## config.mk

```make
export PLATFORM = asap7
export DESIGN_NAME = guineveer_uart_rx
export DESIGN_NICKNAME = d
export VERILOG_FILES = /design/src/rtl/guineveer_uart_rx_pkg.sv /design/src/rtl/guineveer_uart_rx_sync.sv /design/src/rtl/guineveer_uart_rx.sv
export SDC_FILE = /design/constraint.sdc
export NUM_CORES = 1
export LEC_CHECK = 0
export ABC_AREA = 1
export BUFFER_PORTS_ARGS = -buffer_cell BUFx2_ASAP7_75t_R
export CAP_MARGIN = 40
export CORE_MARGIN = 1.5
export CORE_UTILIZATION = 55
export CORNER = TC
export DETAILED_ROUTE_END_ITERATION = 12
export PLACE_DENSITY = 0.77
export RECOVER_POWER = 25
export SYNTH_ARGS = -nofsm -noshare
export SYNTH_HDL_FRONTEND = slang
export SYNTH_SLANG_ARGS = --single-unit
```

## constraint.sdc

```tcl
# times in ps, capacitances in fF
create_clock -name clk_i -period 510 [get_ports clk_i]
set_input_delay 51 -clock clk_i [delete_from_list [all_inputs] [get_ports clk_i]]
set_output_delay 51 -clock clk_i [all_outputs]
set_load 1 [all_outputs]
```

## src/rtl/guineveer_uart_rx_pkg.sv

```systemverilog
// Shared constants, types and parity helper for the guineveer UART receiver.
package guineveer_uart_rx_pkg;

  localparam int OVERSAMPLE_DEFAULT   = 16;
  localparam int SAMPLE_POINT_DEFAULT = 8;
  localparam int DATA_BITS            = 8;

  // Number of samples per frame: start + data + [parity] + stop.
  localparam logic [3:0] FRAME_BITS_NOPAR = 4'd10;
  localparam logic [3:0] FRAME_BITS_PAR   = 4'd11;

  typedef struct packed {
    logic frame;
    logic parity;
  } uart_rx_err_t;

  typedef enum logic {
    RX_IDLE  = 1'b0,
    RX_FRAME = 1'b1
  } rx_state_t;

  // True when the data byte plus its parity bit do not match the selected parity.
  function automatic logic parity_mismatch(input logic [DATA_BITS-1:0] data,
                                           input logic par_bit,
                                           input logic odd);
    return ((^{data, par_bit}) != odd);
  endfunction

endpackage

```

## src/rtl/guineveer_uart_rx_sync.sv

```systemverilog
// Two-flop synchronizer for the serial line; resets to the idle (high) level.
module guineveer_uart_rx_sync (
  input  logic clk_i,
  input  logic rst_i,
  input  logic d_i,
  output logic q_o
);

  logic [1:0] sync_q;
  logic [1:0] sync_d;

  // Shift the raw line value through the two stages.
  always_comb begin
    sync_d = {sync_q[0], d_i};
  end

  // Synchronizer flops, idle-high after reset.
  always_ff @(posedge clk_i or posedge rst_i) begin
    if (rst_i) begin
      sync_q <= 2'b11;
    end else begin
      sync_q <= sync_d;
    end
  end

  assign q_o = sync_q[1];

endmodule

```

## src/rtl/guineveer_uart_rx.sv

```systemverilog
// guineveer UART receiver: 16x oversampled, 8N1/8E1/8O1, LSB first.
// Optional feature macro: GUINEVEER_UART_RX_SYNC_EN (2-flop input synchronizer on rx).
module guineveer_uart_rx
  import guineveer_uart_rx_pkg::*;
#(
  parameter int OVERSAMPLE   = OVERSAMPLE_DEFAULT,
  parameter int SAMPLE_POINT = SAMPLE_POINT_DEFAULT
) (
  input  logic       clk_i,
  input  logic       rst_i,
  input  logic       rx_enable,
  input  logic       tick_baud_x16,
  input  logic       parity_enable,
  input  logic       parity_odd,
  input  logic       rx,
  output logic       tick_baud,
  output logic       rx_valid,
  output logic [7:0] rx_data,
  output logic       idle,
  output logic       frame_err,
  output logic       rx_parity_err
);

  localparam int DIV_W = $clog2(OVERSAMPLE);
  localparam logic [DIV_W-1:0] DIV_ZERO   = {DIV_W{1'b0}};
  localparam logic [DIV_W-1:0] DIV_ONE    = DIV_W'(1);
  localparam logic [DIV_W-1:0] DIV_LAST   = DIV_W'(OVERSAMPLE - 1);
  localparam logic [DIV_W-1:0] SAMPLE_IDX = DIV_W'(SAMPLE_POINT - 1);

  logic rx_s;

`ifdef GUINEVEER_UART_RX_SYNC_EN
  guineveer_uart_rx_sync u_sync (
    .clk_i (clk_i),
    .rst_i (rst_i),
    .d_i   (rx),
    .q_o   (rx_s)
  );
`else
  assign rx_s = rx;
`endif

  rx_state_t            state_q,      state_d;
  logic [DIV_W-1:0]     baud_div_q,   baud_div_d;
  logic [3:0]           bit_cnt_q,    bit_cnt_d;
  // Holds previously sampled bits; the newest sample enters at the MSB.
  logic [DATA_BITS:0]   sreg_q,       sreg_d;
  logic                 par_en_q,     par_en_d;
  logic                 par_odd_q,    par_odd_d;
  logic                 tick_baud_q,  tick_baud_d;
  logic                 rx_valid_q,   rx_valid_d;
  logic [7:0]           rx_data_q,    rx_data_d;
  uart_rx_err_t         err_q,        err_d;

  logic [3:0]           frame_len_s;
  logic [7:0]           data_s;

  // Frame length and byte position depend on the parity setting latched at start.
  always_comb begin
    frame_len_s = par_en_q ? FRAME_BITS_PAR : FRAME_BITS_NOPAR;
    data_s      = par_en_q ? sreg_q[7:0] : sreg_q[8:1];
  end

  // Next-state and output decode; state only moves on baud strobes.
  always_comb begin
    state_d     = state_q;
    baud_div_d  = baud_div_q;
    bit_cnt_d   = bit_cnt_q;
    sreg_d      = sreg_q;
    par_en_d    = par_en_q;
    par_odd_d   = par_odd_q;
    tick_baud_d = 1'b0;
    rx_valid_d  = 1'b0;
    rx_data_d   = rx_data_q;
    err_d       = '{frame: 1'b0, parity: 1'b0};

    if (!rx_enable) begin
      state_d    = RX_IDLE;
      baud_div_d = DIV_ZERO;
      bit_cnt_d  = 4'd0;
      sreg_d     = {(DATA_BITS+1){1'b0}};
      par_en_d   = 1'b0;
      par_odd_d  = 1'b0;
      rx_data_d  = 8'h00;
    end else if (tick_baud_x16) begin
      case (state_q)
        RX_IDLE: begin
          if (!rx_s) begin
            state_d    = RX_FRAME;
            baud_div_d = DIV_ONE;
            bit_cnt_d  = parity_enable ? FRAME_BITS_PAR : FRAME_BITS_NOPAR;
            par_en_d   = parity_enable;
            par_odd_d  = parity_odd;
          end else begin
            state_d = RX_IDLE;
          end
        end
        RX_FRAME: begin
          baud_div_d = (baud_div_q == DIV_LAST) ? DIV_ZERO : (baud_div_q + DIV_ONE);
          if (baud_div_q == SAMPLE_IDX) begin
            tick_baud_d = 1'b1;
            sreg_d      = {rx_s, sreg_q[DATA_BITS:1]};
            bit_cnt_d   = bit_cnt_q - 4'd1;
            if (bit_cnt_q == frame_len_s) begin
              // A start bit that reads high was noise: drop back to idle.
              state_d = rx_s ? RX_IDLE : RX_FRAME;
            end else if (bit_cnt_q == 4'd1) begin
              state_d      = RX_IDLE;
              rx_valid_d   = 1'b1;
              rx_data_d    = data_s;
              err_d.frame  = ~rx_s;
              err_d.parity = par_en_q & parity_mismatch(data_s, sreg_q[DATA_BITS], par_odd_q);
            end else begin
              state_d = RX_FRAME;
            end
          end else begin
            state_d = RX_FRAME;
          end
        end
        default: begin
          state_d = RX_IDLE;
        end
      endcase
    end else begin
      state_d = state_q;
    end
  end

  // Receiver state and registered outputs.
  always_ff @(posedge clk_i or posedge rst_i) begin
    if (rst_i) begin
      state_q     <= RX_IDLE;
      baud_div_q  <= DIV_ZERO;
      bit_cnt_q   <= 4'd0;
      sreg_q      <= {(DATA_BITS+1){1'b0}};
      par_en_q    <= 1'b0;
      par_odd_q   <= 1'b0;
      tick_baud_q <= 1'b0;
      rx_valid_q  <= 1'b0;
      rx_data_q   <= 8'h00;
      err_q       <= '{frame: 1'b0, parity: 1'b0};
    end else begin
      state_q     <= state_d;
      baud_div_q  <= baud_div_d;
      bit_cnt_q   <= bit_cnt_d;
      sreg_q      <= sreg_d;
      par_en_q    <= par_en_d;
      par_odd_q   <= par_odd_d;
      tick_baud_q <= tick_baud_d;
      rx_valid_q  <= rx_valid_d;
      rx_data_q   <= rx_data_d;
      err_q       <= err_d;
    end
  end

  assign tick_baud     = tick_baud_q;
  assign rx_valid      = rx_valid_q;
  assign rx_data       = rx_data_q;
  assign idle          = (state_q == RX_IDLE);
  assign frame_err     = err_q.frame;
  assign rx_parity_err = err_q.parity;

endmodule

```

==> flow_summary.json, run 1 <==
{
  "cts_repair_resize_count": 0,
  "clkSinkCount": 32,
  "slew_headroom_pct": 57.1,
  "areaGrowthSynthToFinish_pct": 17.2,
  "synthArstFlopShare_pct": 100,
  "grt_setup_unrepaired": "false",
  "max_freq_mhz": 3120,
  "clk_pin_slew_ps": 30,
  "syn_avg_cell_area_um2": 0.147,
  "multi_input_area_um2": 12.6,
  "min_period_ps": 321,
  "cp_max_fo": 7,
  "crit_family": "flip-flops",
  "synth_top_area_cell": "DFFASRHQNx1",
  "drc_errors": 0,
  "fp.coreArea_um2": 47.0,
  "drive_above_1_share_pct": 26.1,
  "slowest_delay_ps": 100,
  "cts_buffers": 5,
  "grt_overflow": 0,
  "ir_worst_vdd_uv": 948,
  "cp-start-kind": "flip-flop",
  "cp_num_buf_inv": 1,
  "ys.warnings.count": 1,
  "dieWidth_um": 10.0,
  "fin_util_pct": 67.3,
  "ios": 20,
  "yosysTopAreaCellShare_pct": 44.9,
  "clockBufferDepth": 2,
  "cts_setup_buffers": 0,
  "status": "finished clean",
  "fillers": 276,
  "slew_viol_final": 0,
  "yosys-top-cells-count": "36 x INVx1, 32 x DFFASRHQNx1, 22 x NAND2x1, 13 x OAI21x1, 11 x NAND2x2",
  "vias_per_cell": 5.78,
  "synthDistinctLibCells": 30,
  "dpl.cell_count": 283,
  "critical_path.slowest_cell": "DFFASRHQNx1",
  "hold_viol_final": 0,
  "p_int_uw": 86.4,
  "final_nets": 247,
  "initial_utilization_pct": 57.4,
  "critPathMostFrequentCell": "XOR2x1",
  "grt_pass1_vias": 1610,
  "diodes": 0,
  "power_frac_comb_pct": 31.8,
  "rows": 25,
  "cts-root-buf": "BUFx2",
  "yosysSeqAreaShare_pct": 44.9,
  "setup_tns_ps": 0,
  "synth_most_common_cell": "INVx1",
  "hold_path.class": "in -> reg",
  "floorplan.die_area_um2": 100,
  "totalWireLength_um": 409,
  "p_per_area_nw_per_um2": 4390,
  "place_congestion": 0.507,
  "cp_cell_sequence": "BUFx3, NAND2x2, OAI21x1, XOR2x2, XOR2x1, XOR2x1, AND2x4, NOR2x2",
  "period_share_pct": 62.9,
  "end_kind": "flip-flop",
  "cts_hold_buffers": 0,
  "fin_worst_skew_ps": 4.97,
  "syn_inst": 184,
  "synth_area_leaders": "DFFASRHQNx1 45%, NAND2x1 7.1%, NAND2x2 5.9%",
  "worst_pin_slew_ps": 137,
  "routedWlPerCell_um": 1.41,
  "clkPwrFrac_pct": 33.0,
  "port_buffers": 19,
  "max_cap_violations": 0,
  "grt_usage_pct": 5.52,
  "stdcell_count": 291,
  "power.switching_uw": 52.3,
  "drtIter0Drc": 27,
  "critical_path_required_ps": 543,
  "critPathArrivalTime_ps": 354,
  "leakagePower_uw": 0.0208,
  "htreeDepth": 2,
  "dp.final_hpwl_um": 316,
  "clock_latency_ps": 51,
  "criticalPathCategory": "reg -> reg",
  "whs_ps": 12.5,
  "grt_pass1_wl_um": 706,
  "synthFlopType": "DFFASRHQNx1",
  "register_area_um2": 12.1,
  "synth_seq_cells": 32,
  "setup_viol": 0,
  "dieHeight_um": 10.0,
  "switching_share_pct": 37.7,
  "seqPwrFrac_pct": 35.3,
  "vias": 1681,
  "grt_max_degree": 33,
  "cts_tree": "built",
  "antenna_left": 0,
  "dr.pass1.iters": 2,
  "netlist_area_um2": 27.0
}
## layout by cell type, fill, tap and decap left out, types with 2 or more instances in the layout
cell type	n
AND2x2	3
AND2x4	2
AND3x1	2
AND4x1	3
AO21x1	8
AO22x1	8
BUFx2	26
DFFASRHQNx1	32
INVx1	36
INVx3	3
NAND2x1	22
NAND2x2	11
NOR2x1	10
OA21x2	4
OAI21x1	13
OAI22x1	4
TIEHIx1	32
XOR2x1	3
XOR2x2	7
## layer usage
metal	GRT usage (%)	vias to the layer above	wire length (µm)
M5	2.37	0	15
M7	0	-	0
M4	1.76	17	31
M6	0	0	0
M3	10.1	70	190
M1	-	653	-
M2	12.7	941	171
## power groups by stage
stage | combinational, µW | clock (µW) | sequential (µW)
after floorplan | 41.8 | 0 | 49.7
after global placement | 43.8 | 0 | 50.3
after detailed placement | 44.1 | 0 | 50.4
after CTS | 44.3 | 46.6 | 48.9
after global routing | 46.2 | 49.3 | 49.0
final | 44.0 | 45.7 | 48.9
## final cells by class
| cell class | count | area share, % |
|---|---|---|
| multi-input cells | 109 | 39.7 |
| flip-flops and latches | 32 | 38.4 |
| inverters | 39 | 5.76 |
| repair buffers | 21 | 4.89 |
| well taps | 50 | 4.61 |
| tie cells | 32 | 4.43 |
| clock buffers | 7 | 2.03 |
| clock inverters | 1 | 0.231 |
## flip-flops by register name, indices dropped and copies added (netlist names)
name           count
state_q            1
rx_data            8
tick_baud          1
rx_parity_err      1
baud_div_q         4
par_en_q           1
rx_valid           1
par_odd_q          1
frame_err          1
bit_cnt_q          4
sreg_q             9
## stage by stage
stage / cell area, µm² / worst slack, ps / total power [µW]
5_1_grt: 31.6 / 180 / 145
4_1_cts: 31.6 / 189 / 140
2_1_floorplan: 28.3 / 233 / 91.4
6_report: 31.6 / 189 / 139
3_5_place_dp: 30.9 / 196 / 94.6
3_3_place_gp: 30.9 / 198 / 94.1
## worst paths after layout
path / depth (start not counted) / endpoint / from / slack [ps]
worst max-delay path: 8 / rx_parity_err$_DFF_PP0_ / par_en_q$_DFFE_PP0P_ / 189
worst min-delay path: 2 / state_q$_DFFE_PP0P_ / tick_baud_x16 / 13
worst max register to register: 8 / rx_parity_err$_DFF_PP0_ / par_en_q$_DFFE_PP0P_ / 189
worst min register to register: 1 / sreg_q[2]$_DFFE_PP0P_ / sreg_q[3]$_DFFE_PP0P_ / 60
max in group asynchronous: 3 / sreg_q[7]$_DFFE_PP0P_ / rst_i / 434
min in group asynchronous: 3 / bit_cnt_q[3]$_DFFE_PP0P_ / rst_i / 42
## cells by family (layout without fill, tap and decap cells)
group	Yosys count	in the layout	share of synthesized area, %
and+or+nand+nor	57	57	22.2
buffers and inverters	42	68	8.37
AOI/OAI and AO/OA	41	41	17.6
DFF	32	32	44.9
xor gates and xnor gates	11	11	6.70
other	1	32	0.162
(Power assumes the default switching activity.)
==> run 2, diff against run 1 <==
- clock period: 510 -> 310 ps (I/O delays scaled with it)
==> run 2 against run 1 <==
Net effect: non-clock buffer count rose by 3; critical path type unchanged; count of clock-buffer cells in the layout decreased by 1; hold slack got worse by 5.4 ps; critical path depth stayed put; highest routed layer unchanged; first-iteration DRC count shrank 44%; combinational power rose by 69%.
==> flow_summary.json, run 2 (synthesis results as in run 1) <==
{
  "drtIter0Drc": 15,
  "hold_viol_final": 0,
  "cts_buffers": 5,
  "setup_tns_ps": 0,
  "routedWlPerCell_um": 1.41,
  "hold_end": "state_q$_DFFE_PP0P_",
  "cts-root-buf": "BUFx2",
  "reg2regPathDepth": 8,
  "critical_path.slowest_cell": "DFFASRHQNx1",
  "clockBufferDepth": 2,
  "cp_cell_sequence": "BUFx3, NAND2x2, OAI21x1, XOR2x2, XOR2x1, XOR2x1, AND2x4, NOR2x2",
  "htreeDepth": 2,
  "slowest_delay_ps": 73,
  "ios": 20,
  "largest_register": "sreg_q",
  "clock_latency_ps": 51,
  "cp_num_buf_inv": 1,
  "place_congestion": 0.513,
  "diodes": 0,
  "dr.pass1.iters": 2,
  "reg2reg_slack_ps": 13,
  "p_per_area_nw_per_um2": 7130,
  "setup_viol": 0,
  "end_kind": "flip-flop",
  "cp_max_fo": 11,
  "cts_setup_buffers": 0,
  "max_cap_violations": 0,
  "ir_worst_vdd_uv": 2160,
  "antenna_left": 0,
  "dieWidth_um": 10.0,
  "initial_utilization_pct": 57.4,
  "critical_path_required_ps": 343,
  "critPathArrivalTime_ps": 330,
  "max_freq_mhz": 3370,
  "worst_pin_slew_ps": 138,
  "vias_per_cell": 5.68,
  "fin_worst_skew_ps": 4.36,
  "vias": 1665,
  "final_nets": 250,
  "fin_area_um2": 31.8,
  "min_delay_path_depth": 3,
  "cts_repair_resize_count": 0,
  "slew_viol_final": 0,
  "r2r-start": "par_en_q$_DFFE_PP0P_",
  "cts_tree": "built",
  "areaGrowthSynthToFinish_pct": 17.8,
  "grt_max_degree": 33,
  "fillers": 267,
  "slew_headroom_pct": 56.7,
  "fp.coreArea_um2": 47.0,
  "status": "finished clean",
  "clkSinkCount": 32,
  "cts_hold_buffers": 2,
  "critPathMostFrequentCell": "XOR2x1",
  "drc_errors": 0,
  "floorplan.die_area_um2": 100,
  "final_cell_mix": "36 x INVx1, 32 x DFFASRHQNx1, 32 x TIEHIx1",
  "dp.final_hpwl_um": 321,
  "largest_reg_flops": 9,
  "cp-start-kind": "flip-flop",
  "grt_overflow": 0,
  "grt_pass1_vias": 1581,
  "hp-start": "tick_baud_x16",
  "totalWireLength_um": 412,
  "crit_family": "XOR/XNOR gates",
  "hold_path.class": "in -> reg",
  "grt_usage_pct": 5.41,
  "drive_above_1_share_pct": 26.7,
  "port_buffers": 19,
  "multi_input_area_um2": 12.6,
  "grt_pass1_wl_um": 699,
  "placed_area_um2": 31.0,
  "grt_setup_unrepaired": "false",
  "register_area_um2": 12.1,
  "clk_pin_slew_ps": 31,
  "min_period_ps": 297,
  "criticalPathCategory": "reg -> reg",
  "rows": 25,
  "r2r-end": "rx_parity_err$_DFF_PP0_",
  "leakagePower_uw": 0.0210,
  "dieHeight_um": 10.0,
  "layout_commonest_cell": "INVx1",
  "period_share_pct": 95.8
}
run 2: changes by cell type in the layout (fill, tap and decap cells not counted), sizes merged:
cell / previous run / this run
BUF: 28 / 30
run 2: how the worst max path moves through the flow:
stage | end | cells after the start | slack, ps | startpoint
floorplan | rx_parity_err$_DFF_PP0_ | 8 | 33 | par_en_q$_DFFE_PP0P_
finish | rx_parity_err$_DFF_PP0_ | 8 | 13 | par_en_q$_DFFE_PP0P_
global route | rx_parity_err$_DFF_PP0_ | 8 | 5 | par_en_q$_DFFE_PP0P_
detailed placement | rx_parity_err$_DFF_PP0_ | 8 | 19 | par_en_q$_DFFE_PP0P_
global placement | rx_parity_err$_DFF_PP0_ | 8 | 24 | par_en_q$_DFFE_PP0P_
CTS | rx_parity_err$_DFF_PP0_ | 8 | 13 | par_en_q$_DFFE_PP0P_
run 2: layout make-up:
cell class | count | area share [%]
Inverter | 39 | 5.73
Sequential cell | 32 | 38.1
Tie cell | 32 | 4.40
Clock buffer | 6 | 1.79
Timing Repair Buffer | 24 | 5.59
Multi-Input combinational cell | 109 | 39.5
Clock inverter | 1 | 0.275
Tap cell | 50 | 4.59
run 2: worst register-to-register path: stages (launching register included):
cell and delay, ps:
DFFASRHQNx1 73, BUFx3 44, NAND2x2 24, OAI21x1 18, XOR2x2 33, XOR2x1 27, XOR2x1 29, AND2x4 23
NOR2x2 9
run 2: where the power goes:
group          total [µW]  internal (µW)  switching, µW
combinational        74.4           33.2           41.2
sequential           79.4           75.1           4.21
clock                72.8           31.5           41.3
run 2: through the flow:
step / utilization, % / setup slack, ps / total power [µW] / cells / hold slack, ps
global route: 67.6 / 5.15 / 237 / 293 / 3.86
CTS: 67.7 / 13.2 / 228 / 293 / 5.98
global placement: 66.0 / 24.0 / 155 / 284 / 51.7
finish: 67.6 / 13.1 / 227 / 293 / 7.08
floorplan: - / 32.9 / 150 / 215 / 27.3
detailed placement: 66.0 / 19.0 / 156 / 284 / 51.5
run 2: routing by layer:
| metal | wire, µm | track usage, % | vias to the layer above | part of all wire (%) |
|---|---|---|---|---|
| M7 | 0 | 0 | - | 0 |
| M6 | 0 | 0 | 0 | 0 |
| M5 | 13 | 1.78 | 0 | 3.2 |
| M4 | 39 | 2.04 | 16 | 9.5 |
| M3 | 191 | 9.86 | 84 | 46 |
| M2 | 167 | 12.7 | 907 | 41 |
| M1 | - | - | 658 | - |
==> run 3, diff against run 2 <==
- BUFFER_PORTS_ARGS: -buffer_cell BUFx2_ASAP7_75t_R -> -buffer_cell BUFx4_ASAP7_75t_R
- CORE_ASPECT_RATIO: unset -> 1.1
==> run 3 against run 2 <==
Net effect: sequential power about the same; cell area increased by 1.8%; sequential share of layout area decreased by 0.67 points; setup slack improved by 3.1 ps; non-clock buffer count decreased by 1; register-to-register slack improved by 3 ps; die area about the same; first-iteration DRC count decreased by 27%; clock skew decreased by 0.068 ps; core utilization increased by 1.8 points; cell count increased by 0.68%; fmax increased by 1.1%; critical endpoint unchanged; largest power group unchanged.
==> flow_summary.json, run 3 (synthesis results as in run 1) <==
{
  "grt_usage_pct": 5.47,
  "ios": 20,
  "placed_area_um2": 31.6,
  "min_delay_path_depth": 2,
  "drtIter0Drc": 11,
  "critical_path_required_ps": 344,
  "initial_utilization_pct": 57.9,
  "hold_viol_final": 0,
  "ir_worst_vdd_uv": 1900,
  "slew_viol_final": 0,
  "grt_setup_unrepaired": "false",
  "grt_pass1_vias": 1621,
  "setup_viol": 0,
  "hold_path.class": "in -> reg",
  "critPathArrivalTime_ps": 328,
  "end_kind": "flip-flop",
  "reg2regPathDepth": 8,
  "vias_per_cell": 5.66,
  "layout_commonest_cell": "INVx1",
  "port_buffers": 19,
  "routedWlPerCell_um": 1.38,
  "worst_pin_slew_ps": 142,
  "setup_tns_ps": 0,
  "dieHeight_um": 10.3,
  "max_freq_mhz": 3400,
  "dp.final_hpwl_um": 325,
  "status": "finished clean",
  "cp-start-kind": "flip-flop",
  "criticalPathCategory": "reg -> reg",
  "slew_headroom_pct": 55.6,
  "clockBufferDepth": 2,
  "min_period_ps": 294,
  "hold_end": "sreg_q[8]$_DFFE_PP0P_",
  "grt_max_degree": 33,
  "largest_reg_flops": 9,
  "max_cap_violations": 0,
  "diodes": 0,
  "grt_pass1_wl_um": 705,
  "cts_tree": "built",
  "fin_worst_skew_ps": 4.29,
  "rows": 26,
  "leakagePower_uw": 0.0225,
  "totalWireLength_um": 408,
  "final_nets": 249,
  "fin_area_um2": 32.4,
  "reg2reg_slack_ps": 16,
  "dr.pass1.iters": 3,
  "drc_errors": 0,
  "p_per_area_nw_per_um2": 7020,
  "cts_buffers": 5,
  "largest_register": "sreg_q",
  "grt_overflow": 0,
  "dieWidth_um": 9.68,
  "place_congestion": 0.507,
  "cts-root-buf": "BUFx2",
  "fp.coreArea_um2": 46.6,
  "antenna_left": 0,
  "areaGrowthSynthToFinish_pct": 19.9,
  "hp-start": "rx",
  "fin_util_pct": 69.4,
  "drive_above_1_share_pct": 26.7,
  "clkSinkCount": 32,
  "period_share_pct": 94.8,
  "clock_latency_ps": 50,
  "vias": 1670,
  "floorplan.die_area_um2": 100,
  "htreeDepth": 2,
  "r2r-start": "par_en_q$_DFFE_PP0P_",
  "clk_pin_slew_ps": 27,
  "r2r-end": "rx_parity_err$_DFF_PP0_",
  "final_cell_mix": "36 x INVx1, 32 x DFFASRHQNx1, 32 x TIEHIx1",
  "cp_max_fo": 11
}
==> run 3: changes by cell type in the layout (fill, tap and decap cells not counted), sizes merged <==
cell and delta:
BUF +1, INV -1
==> run 3: layout make-up <==
cell class	instances	area, µm²
Timing Repair Buffer	23	2.26
Multi-Input combinational cell	109	12.6
Tie cell	32	1.40
Clock buffer	8	0.685
Fill cell	246	14.3
Inverter	39	1.82
Tap cell	52	1.52
Sequential cell	32	12.1
==> run 3: routing by layer <==
layer / part of all wire (%) / vias to the layer above / wire length [µm] / GRT usage (%)
M7: 0 / - / 0 / 0
M5: 3.2 / 0 / 13 / 2.13
M1: - / 659 / - / -
M3: 49 / 94 / 201 / 10.6
M4: 8.6 / 16 / 35 / 1.64
M2: 39 / 901 / 158 / 12.5
M6: 0 / 0 / 0 / 0
==> run 3: worst max path at each step <==
stage	startpoint	slack, ps	cells past startpoint	end
after floorplan	par_en_q$_DFFE_PP0P_	33	8	rx_parity_err$_DFF_PP0_
after global placement	par_en_q$_DFFE_PP0P_	24	8	rx_parity_err$_DFF_PP0_
after detailed placement	par_en_q$_DFFE_PP0P_	20	8	rx_parity_err$_DFF_PP0_
after CTS	par_en_q$_DFFE_PP0P_	17	8	rx_parity_err$_DFF_PP0_
after global routing	par_en_q$_DFFE_PP0P_	7	8	rx_parity_err$_DFF_PP0_
final	par_en_q$_DFFE_PP0P_	16	8	rx_parity_err$_DFF_PP0_
==> run 3: per-stage QoR <==
step	worst slack, ps	hold WS [ps]	cells	power (µW)
detailed placement	20.4	53.7	286	157
global placement	24.2	53.7	286	156
CTS	16.6	6.89	295	228
floorplan	32.9	27.3	215	150
finish	16.2	7.62	295	227
global route	7.24	3.35	295	236
==> run 3: power by group <==
group,switching (µW),internal (µW)
Clock,39.3,33.4
Sequential,4.17,75.2
Combinational,41.3,34.0
Total,84.8,143
==> run 3: critical path, cell delays in order, from the launching register on <==
cell and delay (ps):
DFFASRHQNx1 72, BUFx3 44, NAND2x2 22, OAI21x1 18
XOR2x2 33, XOR2x1 27, XOR2x1 29, AND2x4 23
NOR2x2 9
==> run 3: what timing repair did <==
action,CTS,global route
hold buffers,1,0
gates resized for setup,0,0
hold endpoints to repair,1,0
setup buffers,0,0
